<file path="config.mk">
export PLATFORM = asap7
export DESIGN_NAME = serial_full_adder
export DESIGN_NICKNAME = d
export VERILOG_FILES = /design/src/rtl/serial_full_adder_pkg.sv /design/src/rtl/full_adder_cell.sv /design/src/rtl/serial_full_adder.sv
export SDC_FILE = /design/constraint.sdc
export NUM_CORES = 1
export LEC_CHECK = 0
export BUFFER_PORTS_ARGS = -buffer_cell BUFx2_ASAP7_75t_R
export CAP_MARGIN = 20
export CORE_MARGIN = 1.5
export CORE_UTILIZATION = 50
export CORNER = TC
export CTS_BUF_LIST = BUFx16f_ASAP7_75t_R
export CTS_CLUSTER_DIAMETER = 15
export CTS_CLUSTER_SIZE = 12
export DETAILED_ROUTE_END_ITERATION = 8
export PLACE_DENSITY = 0.79
export SETUP_SLACK_MARGIN = 5.0
export SYNTH_ARGS = -nofsm -noshare
export SYNTH_HDL_FRONTEND = slang
export SYNTH_SLANG_ARGS = --single-unit
</file>
<file path="constraint.sdc">
# times in ps, capacitances in fF
create_clock -name clk -period 180 [get_ports clk]
set_input_delay 18 -clock clk [delete_from_list [all_inputs] [get_ports clk]]
set_output_delay 18 -clock clk [all_outputs]
set_load 2 [all_outputs]
</file>
<file path="src/rtl/serial_full_adder_pkg.sv">
// Shared definitions for the bit-serial adder: FSM state encoding and default width.
package serial_full_adder_pkg;

    // Operand and sum width used when the top is instantiated without an override.
    localparam int DEFAULT_WIDTH = 8;

    // Controller states. The encoding is fixed so that state values stay stable
    // when someone probes them on a waveform or in a netlist.
    typedef enum logic [1:0] {
        IDLE  = 2'd0,
        SHIFT = 2'd1,
        DONE  = 2'd2
    } state_t;

endpackage : serial_full_adder_pkg

</file>
<file path="src/rtl/full_adder_cell.sv">
// Single-bit full adder. The serial adder reuses this one cell on every bit.
module full_adder_cell (
    input  logic a,
    input  logic b,
    input  logic c,
    output logic s,
    output logic co
);

    assign s  = a ^ b ^ c;
    assign co = (a & b) | (a & c) | (b & c);

endmodule : full_adder_cell

</file>
<file path="src/rtl/serial_full_adder.sv">
// Bit-serial WIDTH-bit adder. Operands are captured on start and added LSB-first,
// one bit per clock, through a single full-adder cell and a carry flip-flop.
// {cout, sum} is valid while done pulses and holds until the next accepted start.
module serial_full_adder
    import serial_full_adder_pkg::*;
#(
    parameter int WIDTH = DEFAULT_WIDTH
) (
    input  logic             clk,
    input  logic             rst,
    input  logic             start,
    input  logic [WIDTH-1:0] a,
    input  logic [WIDTH-1:0] b,
    input  logic             cin,
    output logic             busy,
    output logic             done,
    output logic [WIDTH-1:0] sum,
    output logic             cout
);

    localparam int            CW   = (WIDTH > 1) ? $clog2(WIDTH) : 1;
    localparam logic [CW-1:0] LAST = CW'(WIDTH - 1);

    state_t           state;
    state_t           state_next;
    logic [WIDTH-1:0] a_reg;
    logic [WIDTH-1:0] b_reg;
    logic             carry;
    logic [CW-1:0]    count;
    logic             cell_s;
    logic             cell_co;
    logic             last_bit;

    // The only arithmetic in the design: bit 0 of each operand plus the running carry.
    full_adder_cell u_cell (
        .a  (a_reg[0]),
        .b  (b_reg[0]),
        .c  (carry),
        .s  (cell_s),
        .co (cell_co)
    );

    assign last_bit = (count == LAST);

    // State register; a synchronous reset always returns the controller to IDLE.
    always_ff @(posedge clk) begin
        // NOTE: sequential state uses non-blocking assignments so every register
        // samples the pre-edge values, independent of block ordering.
        if (rst) begin
            state <= IDLE;
        end else begin
            state <= state_next;
        end
    end

    // Next-state and status decode; start is only honoured in IDLE, DONE lasts one cycle.
    always_comb begin
        // NOTE: every output of this block gets a default first so that no path
        // leaves a signal unassigned, which would infer a latch.
        state_next = state;
        busy       = 1'b0;
        done       = 1'b0;
        unique case (state)
            IDLE: begin
                if (start) begin
                    state_next = SHIFT;
                end
            end
            SHIFT: begin
                busy = 1'b1;
                if (last_bit) begin
                    state_next = DONE;
                end
            end
            DONE: begin
                done       = 1'b1;
                state_next = IDLE;
            end
            default: begin
                state_next = IDLE;
            end
        endcase
    end

    // Datapath: capture operands on accept, then shift one bit through the cell per clock.
    always_ff @(posedge clk) begin
        // NOTE: the datapath is plain flops (no memory array), so clearing all of it
        // on reset is cheap and gives the zeroed outputs seen after an abort.
        if (rst) begin
            a_reg <= '0;
            b_reg <= '0;
            carry <= 1'b0;
            count <= '0;
            sum   <= '0;
            cout  <= 1'b0;
        end else begin
            unique case (state)
                IDLE: begin
                    if (start) begin
                        a_reg <= a;
                        b_reg <= b;
                        carry <= cin;
                        count <= '0;
                        sum   <= '0;
                        cout  <= 1'b0;
                    end
                end
                SHIFT: begin
                    a_reg <= a_reg >> 1;
                    b_reg <= b_reg >> 1;
                    carry <= cell_co;
                    sum   <= {cell_s, sum[WIDTH-1:1]};
                    if (last_bit) begin
                        // Count parks at its last value; it is rearmed by the next start.
                        cout <= cell_co;
                    end else begin
                        count <= count + 1'b1;
                    end
                end
                default: begin
                    // DONE: results hold.
                end
            endcase
        end
    end

endmodule : serial_full_adder

</file>
==> metrics.txt, run 1 <==
Ports=31; first-pass GRT wire length=699 µm; cell count after synthesis=157; share of cells above drive strength 1=45.63%; Residual DRC=0; FF-to-FF Start=state[0]$_SDFFE_PP0P_; Placed Area=25.22 µm²; drt total wl=416 µm; WP data arrival=221 ps; Sw Pwr=0.0001351 W; Final HPWL DP=311.3 µm; Final Hold Fails=0; Rel. slew slack=83.23%; Clk pwr share=47.2%; synthesis-to-finish area growth=30.38%; worst reg2reg path endpoint=b_reg[5]$_SDFFE_PP0P_; WP data required=202 ps; Synth Register Bits=31; part of the power in combinational logic=14.2%; Std-Cell Rows=23; CTS Buf Count=5; HP Class=in2reg; Hold Crit Start=rst; Total Power=0.0005944 W; H-tree levels=2; routed length per placed instance=1.651 µm; Final Slew Violations=0; violated checks=setup timing; via count=1,543; TritonCTS clock tree=built; largest net degree at the start of global routing=18; Layout Skew=1.663 ps; worst-skew pair later-pin latency=39 ps; Worst Setup Path Type=reg2reg; Critical Path, Cell by Cell=BUFx6f -> BUFx3 -> OR3x1 -> OA21x2 -> OAI22x1; unrepaired setup endpoints after global routing=yes; Setup TNS=-307.8 ps; CP endpoint kind=flip-flop; crit-path max FO=6; post-route ant nets=0; fmax=5028 MHz; Crit-path slowest cell=DFFHQNx2; gr ovfl total=0; width of the die=9.593 µm; Worst Setup Slack, final=-18.90 ps; fin crit share=110.5%; Synth cell types=25; min Tclk post-route=198.9 ps; worst slew pin tran=53.68 ps; Net Count, Synth=177; Hold EP=count[2]$_SDFFE_PP0P_; Initial Util=53.58%; port bufs=30; simple-gate share of the synthesized area=13.01%; Seq/Total Area, Yosys=41.58%; Die Y=9.593 µm; internal power=0.0004593 W; final core area utilization=69.85%; DR iter-0 viols=7; switching share of power=22.73%; CP startpoint kind=flip-flop; worst-case reg-to-reg path depth=5; drt via density=6.123; CTS clk-pin slew, worst paths=9 ps; # setup viols final=30; ant diodes=0; main combinational cell family by area after synthesis=compound AO/OA/AOI/OAI gates; die footprint=92.03 µm²; YS warnings=1; drt pass-1 iters=4; power per cell area=20,970 mW/mm²; clock sinks=31; hold depth=2; Cell Area, Synth=21.74 µm²; vias in the first global route=1,597; Clock Path Buffers=2; CP peak stage delay=71 ps; worst vdd ir=8.691 mV; Seq pwr share=38.6%; nets=226; XOR/XNOR Fraction of Synth Area=1.476%; outcome=finished with violations; Core ar.=40.58 µm²; Total Routing Usage GR=6.033%; CTS Root Cell=BUFx16f; Final Instance Area=28.34 µm²; static leakage=26.59 nW; post-synthesis compound-gate area fraction=30.85%; R2R setup slack=-19 ps; adder-cell share of the synthesized area=0%; Synth Area per Inst=0.1385 µm²; Max Cap Viol=0; GPL Wtd Cong=0.4881
-- power groups by stage --
stage | sequential (W) | clock [W] | combinational (W)
CTS | 0.000229 | 0.000283 | 0.0000832
floorplan | 0.000233 | 0 | 0.0000610
detailed placement | 0.000233 | 0 | 0.0000749
finish | 0.000229 | 0.000281 | 0.0000843
global route | 0.000230 | 0.000289 | 0.0000879
global placement | 0.000233 | 0 | 0.0000735
-- cells in the mapped netlist (all sizes together) --
cell type	count	share of area, %
OAI22	20	13
AO32	2	1.1
OAI21	3	1.6
AO22	2	1.2
OA21	18	8.5
NAND2	6	3.0
OA211	2	1.1
AND2	5	2.0
OR3	17	6.8
AND3	1	0.40
AOI21	1	0.54
XNOR2	2	1.5
DFFHQN	31	42
BUF	10	6.5
INV	29	6.6
AO21	4	1.6
AOI221	2	1.9
NOR2	2	0.80
-- cell type report --
class,instances,area (µm²)
clock buffer,5,1.604
multi-input combinational,88,10.07
tap,46,1.341
inverter,29,1.487
timing repair buffer,51,4.666
sequential,31,9.054
clock inverter,2,0.1166
fill,211,12.23
-- metrics by stage --
step / worst slack [ps] / hold WS (ps) / std cells
floorplan: -13.76 / 29.05 / 157
global placement: -13.29 / 42.52 / 236
detailed placement: -17.44 / 42.57 / 236
CTS: -15.08 / 1.252 / 251
global route: -22.46 / 2.247 / 252
finish: -18.90 / 0.8328 / 252
-- what timing repair did --
action                                  4_1_cts  5_1_grt
resized for setup                            13        2
setup buffers                                 7        1
gates cloned                                  1        0
endpoints found under the setup margin       32       33
hold buffers                                  0        0
pin swaps                                     4        6
-- how the worst max path moves through the flow --
stage                          startpoint               endpoint  slack (ps)  cells after the start
floorplan           state[0]$_SDFFE_PP0P_  b_reg[0]$_SDFFE_PP0P_         -14                      6
finish              state[0]$_SDFFE_PP0P_  b_reg[5]$_SDFFE_PP0P_         -19                      5
global route        state[0]$_SDFFE_PP0P_  count[1]$_SDFFE_PP0P_         -22                      6
CTS                 state[0]$_SDFFE_PP0P_  b_reg[0]$_SDFFE_PP0P_         -15                      6
detailed placement  state[0]$_SDFFE_PP0P_  a_reg[0]$_SDFFE_PP0P_         -17                      4
global placement    state[0]$_SDFFE_PP0P_    sum[1]$_SDFFE_PP0P_         -13                      3
-- routing by layer --
metal	vias to the layer above	GRT usage (%)	wire, µm	share of wire (%)
M1	633	-	-	-
M2	813	11.66	154	37
M3	77	12.33	203	49
M4	20	2.220	36	8.7
M5	0	3.286	23	5.5
M6	0	0	0	0
M7	-	0	0	0
-- cell families (layout without fill, tap and decap cells) --
group | after synthesis | after routing
DFF | 31 | 31
xor gates and xnor gates | 2 | 2
and+or+nand+nor | 31 | 32
buffers and inverters | 39 | 87
AOI/OAI and AO/OA | 54 | 54
-- placed cells by master, fill, tap and decap left out --
master / instances
AND2x2: 4
AND2x4: 1
AND3x1: 1
AO21x1: 4
AO22x1: 2
AO32x1: 2
AOI21x1: 1
AOI221x1: 2
BUFx16f: 5
BUFx2: 28
BUFx3: 12
BUFx4f: 1
BUFx6f: 10
DFFHQNx1: 30
DFFHQNx2: 1
INVx1: 25
INVx2: 3
INVx4: 1
INVx5: 1
INVx8: 1
NAND2x1: 4
NAND2x2: 3
NOR2x1: 2
OA211x2: 2
OA21x2: 18
OAI21x1: 3
OAI22x1: 20
OR3x1: 16
OR3x2: 1
XNOR2x2: 2
-- worst max-delay path: cells and delay by family (launching register included) --
family                 cells  cell delay (ps)
AOI/OAI and AO/OA          2               33
buffers and inverters      2               49
DFF                        1               71
and+or+nand+nor            1               28
(Power assumes the default switching activity.)
==> inputs of run 2 (changes only) <==
--- a/config.mk
+++ b/config.mk
@@ -14,6 +14,7 @@
 export CTS_CLUSTER_DIAMETER = 15
 export CTS_CLUSTER_SIZE = 12
 export DETAILED_ROUTE_END_ITERATION = 8
+export GPL_TIMING_DRIVEN = 0
 export PLACE_DENSITY = 0.79
 export SETUP_SLACK_MARGIN = 5.0
 export SYNTH_ARGS = -nofsm -noshare
==> metrics.txt, run 2 (synthesized netlist as in run 1, its figures left out) <==
outcome=finished with violations; violated checks=setup timing; share of cells above drive strength 1=47.20% (+1.6 points); unrepaired setup endpoints after global routing=yes; HP Class=in2reg; gr ovfl total=0 (unchanged); ant diodes=0 (unchanged); static leakage=29.32 nW (+10%); worst slew pin tran=56.70 ps (+3.023 ps); CTS clk-pin slew, worst paths=10 ps (about the same); largest net degree at the start of global routing=11 (-7); final core area utilization=73.16% (+3.3 points); drt pass-1 iters=3 (-1); Residual DRC=0 (unchanged); WP data required=205 ps (+2 ps); CTS Buf Count=5 (unchanged); Hold Crit Start=cin; Max Cap Viol=0 (unchanged); Initial Util=53.58% (unchanged); Total Routing Usage GR=6.367% (+0.33 points); post-route ant nets=0 (unchanged); M3 wire len=229 µm (+13%); TritonCTS clock tree=built; DR iter-0 viols=11 (+4); CTS Root Cell=BUFx16f; Worst Setup Slack, final=-28.36 ps (-9.460 ps); vias in the first global route=1,554 (-2.7%); most used cell, CP=BUFx6f; Non-Filler Instances=260 (+3.2%); synthesis-to-finish area growth=36.55%; Worst Setup Path Type=reg2reg; fmax=4799 MHz (-4.5%); Ports=31 (unchanged); clock sinks=31 (unchanged); M2 Routed Length=166 µm (+7.8%); power per cell area=20,540 mW/mm² (-2.0%); GPL Wtd Cong=0.4799 (-1.7%); crit-path max FO=5 (-1); Final Hold Fails=0 (unchanged); drt total wl=455 µm (+9.4%); Inst Count DP=232 (-1.7%); first-pass GRT wire length=730 µm (+4.4%); CP endpoint kind=flip-flop; width of the die=9.593 µm (unchanged); Die Y=9.593 µm (unchanged); most frequent cells in the layout=DFFHQNx1, BUFx2, INVx1; port bufs=29 (-3.3%); Crit-path slowest cell=DFFHQNx1; via count=1,576 (+2.1%); fin crit share=115.8% (+5.3 points); nets=233 (+3.1%); Critical Path Source=state[0]$_SDFFE_PP0P_; die footprint=92.03 µm² (unchanged); most common cell after layout, fill and taps aside=DFFHQNx1; Clock Path Buffers=2 (unchanged); WP data arrival=233 ps (+12 ps); worst-skew pair later-pin latency=39 ps (about the same); CP peak stage delay=67 ps (-4 ps); routed length per placed instance=1.750 µm (+6.0%); R2R setup slack=-28 ps (-9 ps); DR top layer=M5; Final HPWL DP=311.2 µm (about the same); min Tclk post-route=208.4 ps (+9.460 ps); worst vdd ir=10.26 mV (+18%); # setup viols final=31 (+3.3%); Std-Cell Rows=23 (unchanged); CP startpoint kind=flip-flop; H-tree levels=2 (unchanged); FF-to-FF Start=state[0]$_SDFFE_PP0P_; Layout Skew=2.026 ps (+0.3635 ps); Rel. slew slack=82.28% (-0.94 points); Core ar.=40.58 µm² (unchanged); Critical Path, Cell by Cell=INVx4 -> BUFx6f -> OA21x2 -> NAND2x2 -> BUFx6f -> OAI22x1; drt via density=6.062 (-1.0%); M4 WL=39 µm (+8.3%); Final Slew Violations=0 (unchanged)
run 2: final cells by class:
| type | count | area, µm² |
|---|---|---|
| timing repair buffer | 50 | 4.549 |
| multi-input combinational | 87 | 9.929 |
| inverter | 29 | 1.443 |
| buffer | 9 | 1.589 |
| clock inverter | 3 | 0.1895 |
| sequential | 31 | 9.040 |
| clock buffer | 5 | 1.604 |
| tap | 46 | 1.341 |
| fill | 193 | 10.89 |
run 2: metrics by stage:
stage / total power, W / setup slack [ps] / instance area [µm²] / setup TNS [ps] / hold slack, ps
CTS: 0.0006081 / -26.52 / 29.39 / -697.1 / 7.081
global placement: 0.0003073 / -24.74 / 25.27 / -527.2 / 41.42
floorplan: 0.0002939 / -13.76 / 21.81 / -216.6 / 29.05
finish: 0.0006098 / -28.36 / 29.68 / -742.9 / 7.569
detailed placement: 0.0003090 / -26.68 / 25.27 / -590.0 / 42.12
global route: 0.0006220 / -32.17 / 29.68 / -840.1 / 7.974
run 2: routing by layer:
| layer | global-route usage, % | up-vias |
|---|---|---|
| M1 | - | 647 |
| M2 | 12.97 | 832 |
| M4 | 2.673 | 18 |
| M5 | 2.535 | 0 |
| M7 | 0 | - |
| M6 | 0 | 0 |
| M3 | 12.88 | 79 |
run 2: power breakdown:
part	total (W)	switching, W	internal (W)	leakage, nW
logic	0.0000921	0.0000404	0.0000516	19.7
clock network	0.000288	0.0000916	0.000196	2.74
registers	0.000230	0.00000994	0.000220	6.91
total	0.000610	0.000142	0.000468	29.3
run 2: final timing paths:
check / end / depth (start not counted)
min: carry$_SDFFE_PP0P_ / 3
max: a_reg[6]$_SDFFE_PP0P_ / 6
max reg2reg: a_reg[6]$_SDFFE_PP0P_ / 6
min reg2reg: a_reg[3]$_SDFFE_PP0P_ / 1
run 2: repair_timing:
item | 4_1_cts | 5_1_grt
pin swaps | 8 | 17
setup buffers | 17 | 1
resized for setup | 13 | 10
setup endpoints to repair | 31 | 33
gates cloned | 1 | 1
hold buffers | 1 | 0
hold endpoints to repair | 1 | 0
run 2: critical path, delay by kind of cell (launching register included):
family	cells	cell delay [ps]
buffers and inverters	3	62
and+or+nand+nor	1	18
DFF	1	67
AOI/OAI and AO/OA	2	44
==> inputs of run 3 (changes only) <==
--- a/config.mk
+++ b/config.mk
@@ -15,7 +15,7 @@
 export CTS_CLUSTER_SIZE = 12
 export DETAILED_ROUTE_END_ITERATION = 8
 export GPL_TIMING_DRIVEN = 0
-export PLACE_DENSITY = 0.79
+export PLACE_DENSITY_LB_ADDON = 0.2
 export SETUP_SLACK_MARGIN = 5.0
 export SYNTH_ARGS = -nofsm -noshare
 export SYNTH_HDL_FRONTEND = slang
==> metrics.txt, run 3 (synthesized netlist as in run 1, its figures left out) <==
outcome=finished with violations; violated checks=setup timing; gr ovfl total=0 (unchanged); Multi-input gate area=10.06 µm² (+1.3%); DR iter-0 viols=26 (+15); Clock Path Buffers=2 (unchanged); Ports=31 (unchanged); Std-Cell Rows=23 (unchanged); share of cells above drive strength 1=48.13% (+0.93 points); power per cell area=20,220 mW/mm² (-1.6%); Final HPWL DP=306 µm (-1.7%); Placed Area=25.27 µm² (unchanged); CTS Buf Count=5 (unchanged); clock sinks=31 (unchanged); port bufs=29 (unchanged); CP endpoint kind=flip-flop; CTS clk-pin slew, worst paths=10 ps (about the same); most frequent cells in the layout=DFFHQNx1, BUFx2, INVx1; static leakage=30.38 nW (+3.6%); Inst Count DP=232 (unchanged); worst-skew pair later-pin latency=40 ps (about the same); sequential cell area=9.040 µm² (unchanged); fin crit share=115.4% (-0.37 points); post-route ant nets=0 (unchanged); CTS Root Cell=BUFx16f; H-tree levels=2 (unchanged); Worst Setup Path Type=reg2reg; drt via density=6.177 (+1.9%); die footprint=92.03 µm² (unchanged); worst reg2reg path endpoint=b_reg[4]$_SDFFE_PP0P_; TritonCTS clock tree=built; min Tclk post-route=207.7 ps (-0.6678 ps); Fill cells=196 (+1.6%); CP startpoint kind=flip-flop; FF-to-FF Start=state[0]$_SDFFE_PP0P_; worst-case reg-to-reg path depth=6 (unchanged); WP data required=203 ps (about the same); fmax=4815 MHz (+0.32%); synthesis-to-finish area growth=38.50%; width of the die=9.593 µm (unchanged); Initial Util=53.58% (unchanged); vias in the first global route=1,546 (-0.51%); Core ar.=40.58 µm² (unchanged); first-pass GRT wire length=747 µm (+2.3%); nets=233 (unchanged); Critical Path Source=state[0]$_SDFFE_PP0P_; Total Routing Usage GR=6.551% (+0.18 points); HP Class=in2reg; Max Cap Viol=0 (unchanged); ant diodes=0 (unchanged); routed length per placed instance=1.827 µm (+4.4%); via count=1,606 (+1.9%); drt total wl=475 µm (+4.4%); most common cell after layout, fill and taps aside=DFFHQNx1; largest net degree at the start of global routing=11 (unchanged); Final Slew Violations=0 (unchanged); Total Power=0.0006088 W (-0.17%); WP data arrival=231 ps (-2 ps); final core area utilization=74.20% (+1.0 points); worst vdd ir=9.874 mV (-3.7%); GPL Wtd Cong=0.4813 (+0.29%); Die Y=9.593 µm (unchanged); Final Hold Fails=0 (unchanged); Non-Filler Instances=260 (unchanged); drt pass-1 iters=2 (-1); crit-path max FO=8 (+3); Final Instance Area=30.11 µm² (+1.4%); # setup viols final=33 (+6.5%); Worst Setup EP=b_reg[4]$_SDFFE_PP0P_; worst slew pin tran=57.76 ps (+1.060 ps); Layout Skew=2.892 ps (+0.8661 ps); R2R setup slack=-28 ps (about the same); Residual DRC=0 (unchanged); Worst Setup Slack, final=-27.69 ps (+0.6678 ps); unrepaired setup endpoints after global routing=yes; Rel. slew slack=81.95% (-0.33 points)
-- run 3: worst min path at each step --
stage,startpoint,endpoint,slack (ps),cells after the start
finish,rst,count[2]$_SDFFE_PP0P_,3,2
global route,rst,count[2]$_SDFFE_PP0P_,2,2
CTS,rst,count[2]$_SDFFE_PP0P_,0.4,2
detailed placement,rst,count[2]$_SDFFE_PP0P_,43,2
global placement,rst,count[2]$_SDFFE_PP0P_,43,2
floorplan,cin,carry$_SDFFE_PP0P_,29,2
-- run 3: final cells by class --
class	instances	area share, %
Multi-Input combinational cell	87	33.41
Sequential cell	31	30.02
Timing Repair Buffer	49	15.88
Buffer	10	5.569
Clock buffer	5	5.327
Inverter	29	4.794
Tap cell	46	4.455
Clock inverter	3	0.5327
-- run 3: where the power goes --
part	internal, W	switching, W
Clock	0.000195	0.0000891
Combinational	0.0000533	0.0000413
Sequential	0.000220	0.00000997
-- run 3: worst max-delay path, cell delays in order (launching register included) --
cell and delay [ps]:
DFFHQNx1 64, BUFx3 30, BUFx6f 19, BUFx12f 18, OR3x1 26, OA21x2 19
OAI22x1 14
-- run 3: what timing repair did --
action / in CTS / in global routing
hold buffers: 0 / 0
hold endpoints to repair: 0 / 0
setup endpoints to repair: 31 / 33
gates resized for setup: 24 / 5
pin swaps: 15 / 6
cloned: 3 / 0
setup buffers: 14 / 3
-- run 3: metal layers --
metal	vias up	global-route usage (%)	wire length, µm
M2	855	12.55	165
M3	82	14.58	250
M1	647	-	-
M5	0	2.066	19
M6	0	0	0
M4	22	2.447	40
M7	-	0	0
-- run 3: through the flow --
step	hold slack, ps	worst slack, ps	setup TNS, ps
final	2.634	-27.69	-705.4
after global routing	2.195	-32.20	-887.4
after CTS	0.3656	-26.31	-636.4
after detailed placement	43.41	-23.82	-501.4
after global placement	42.98	-22.52	-486.1
after floorplan	29.05	-13.76	-216.6
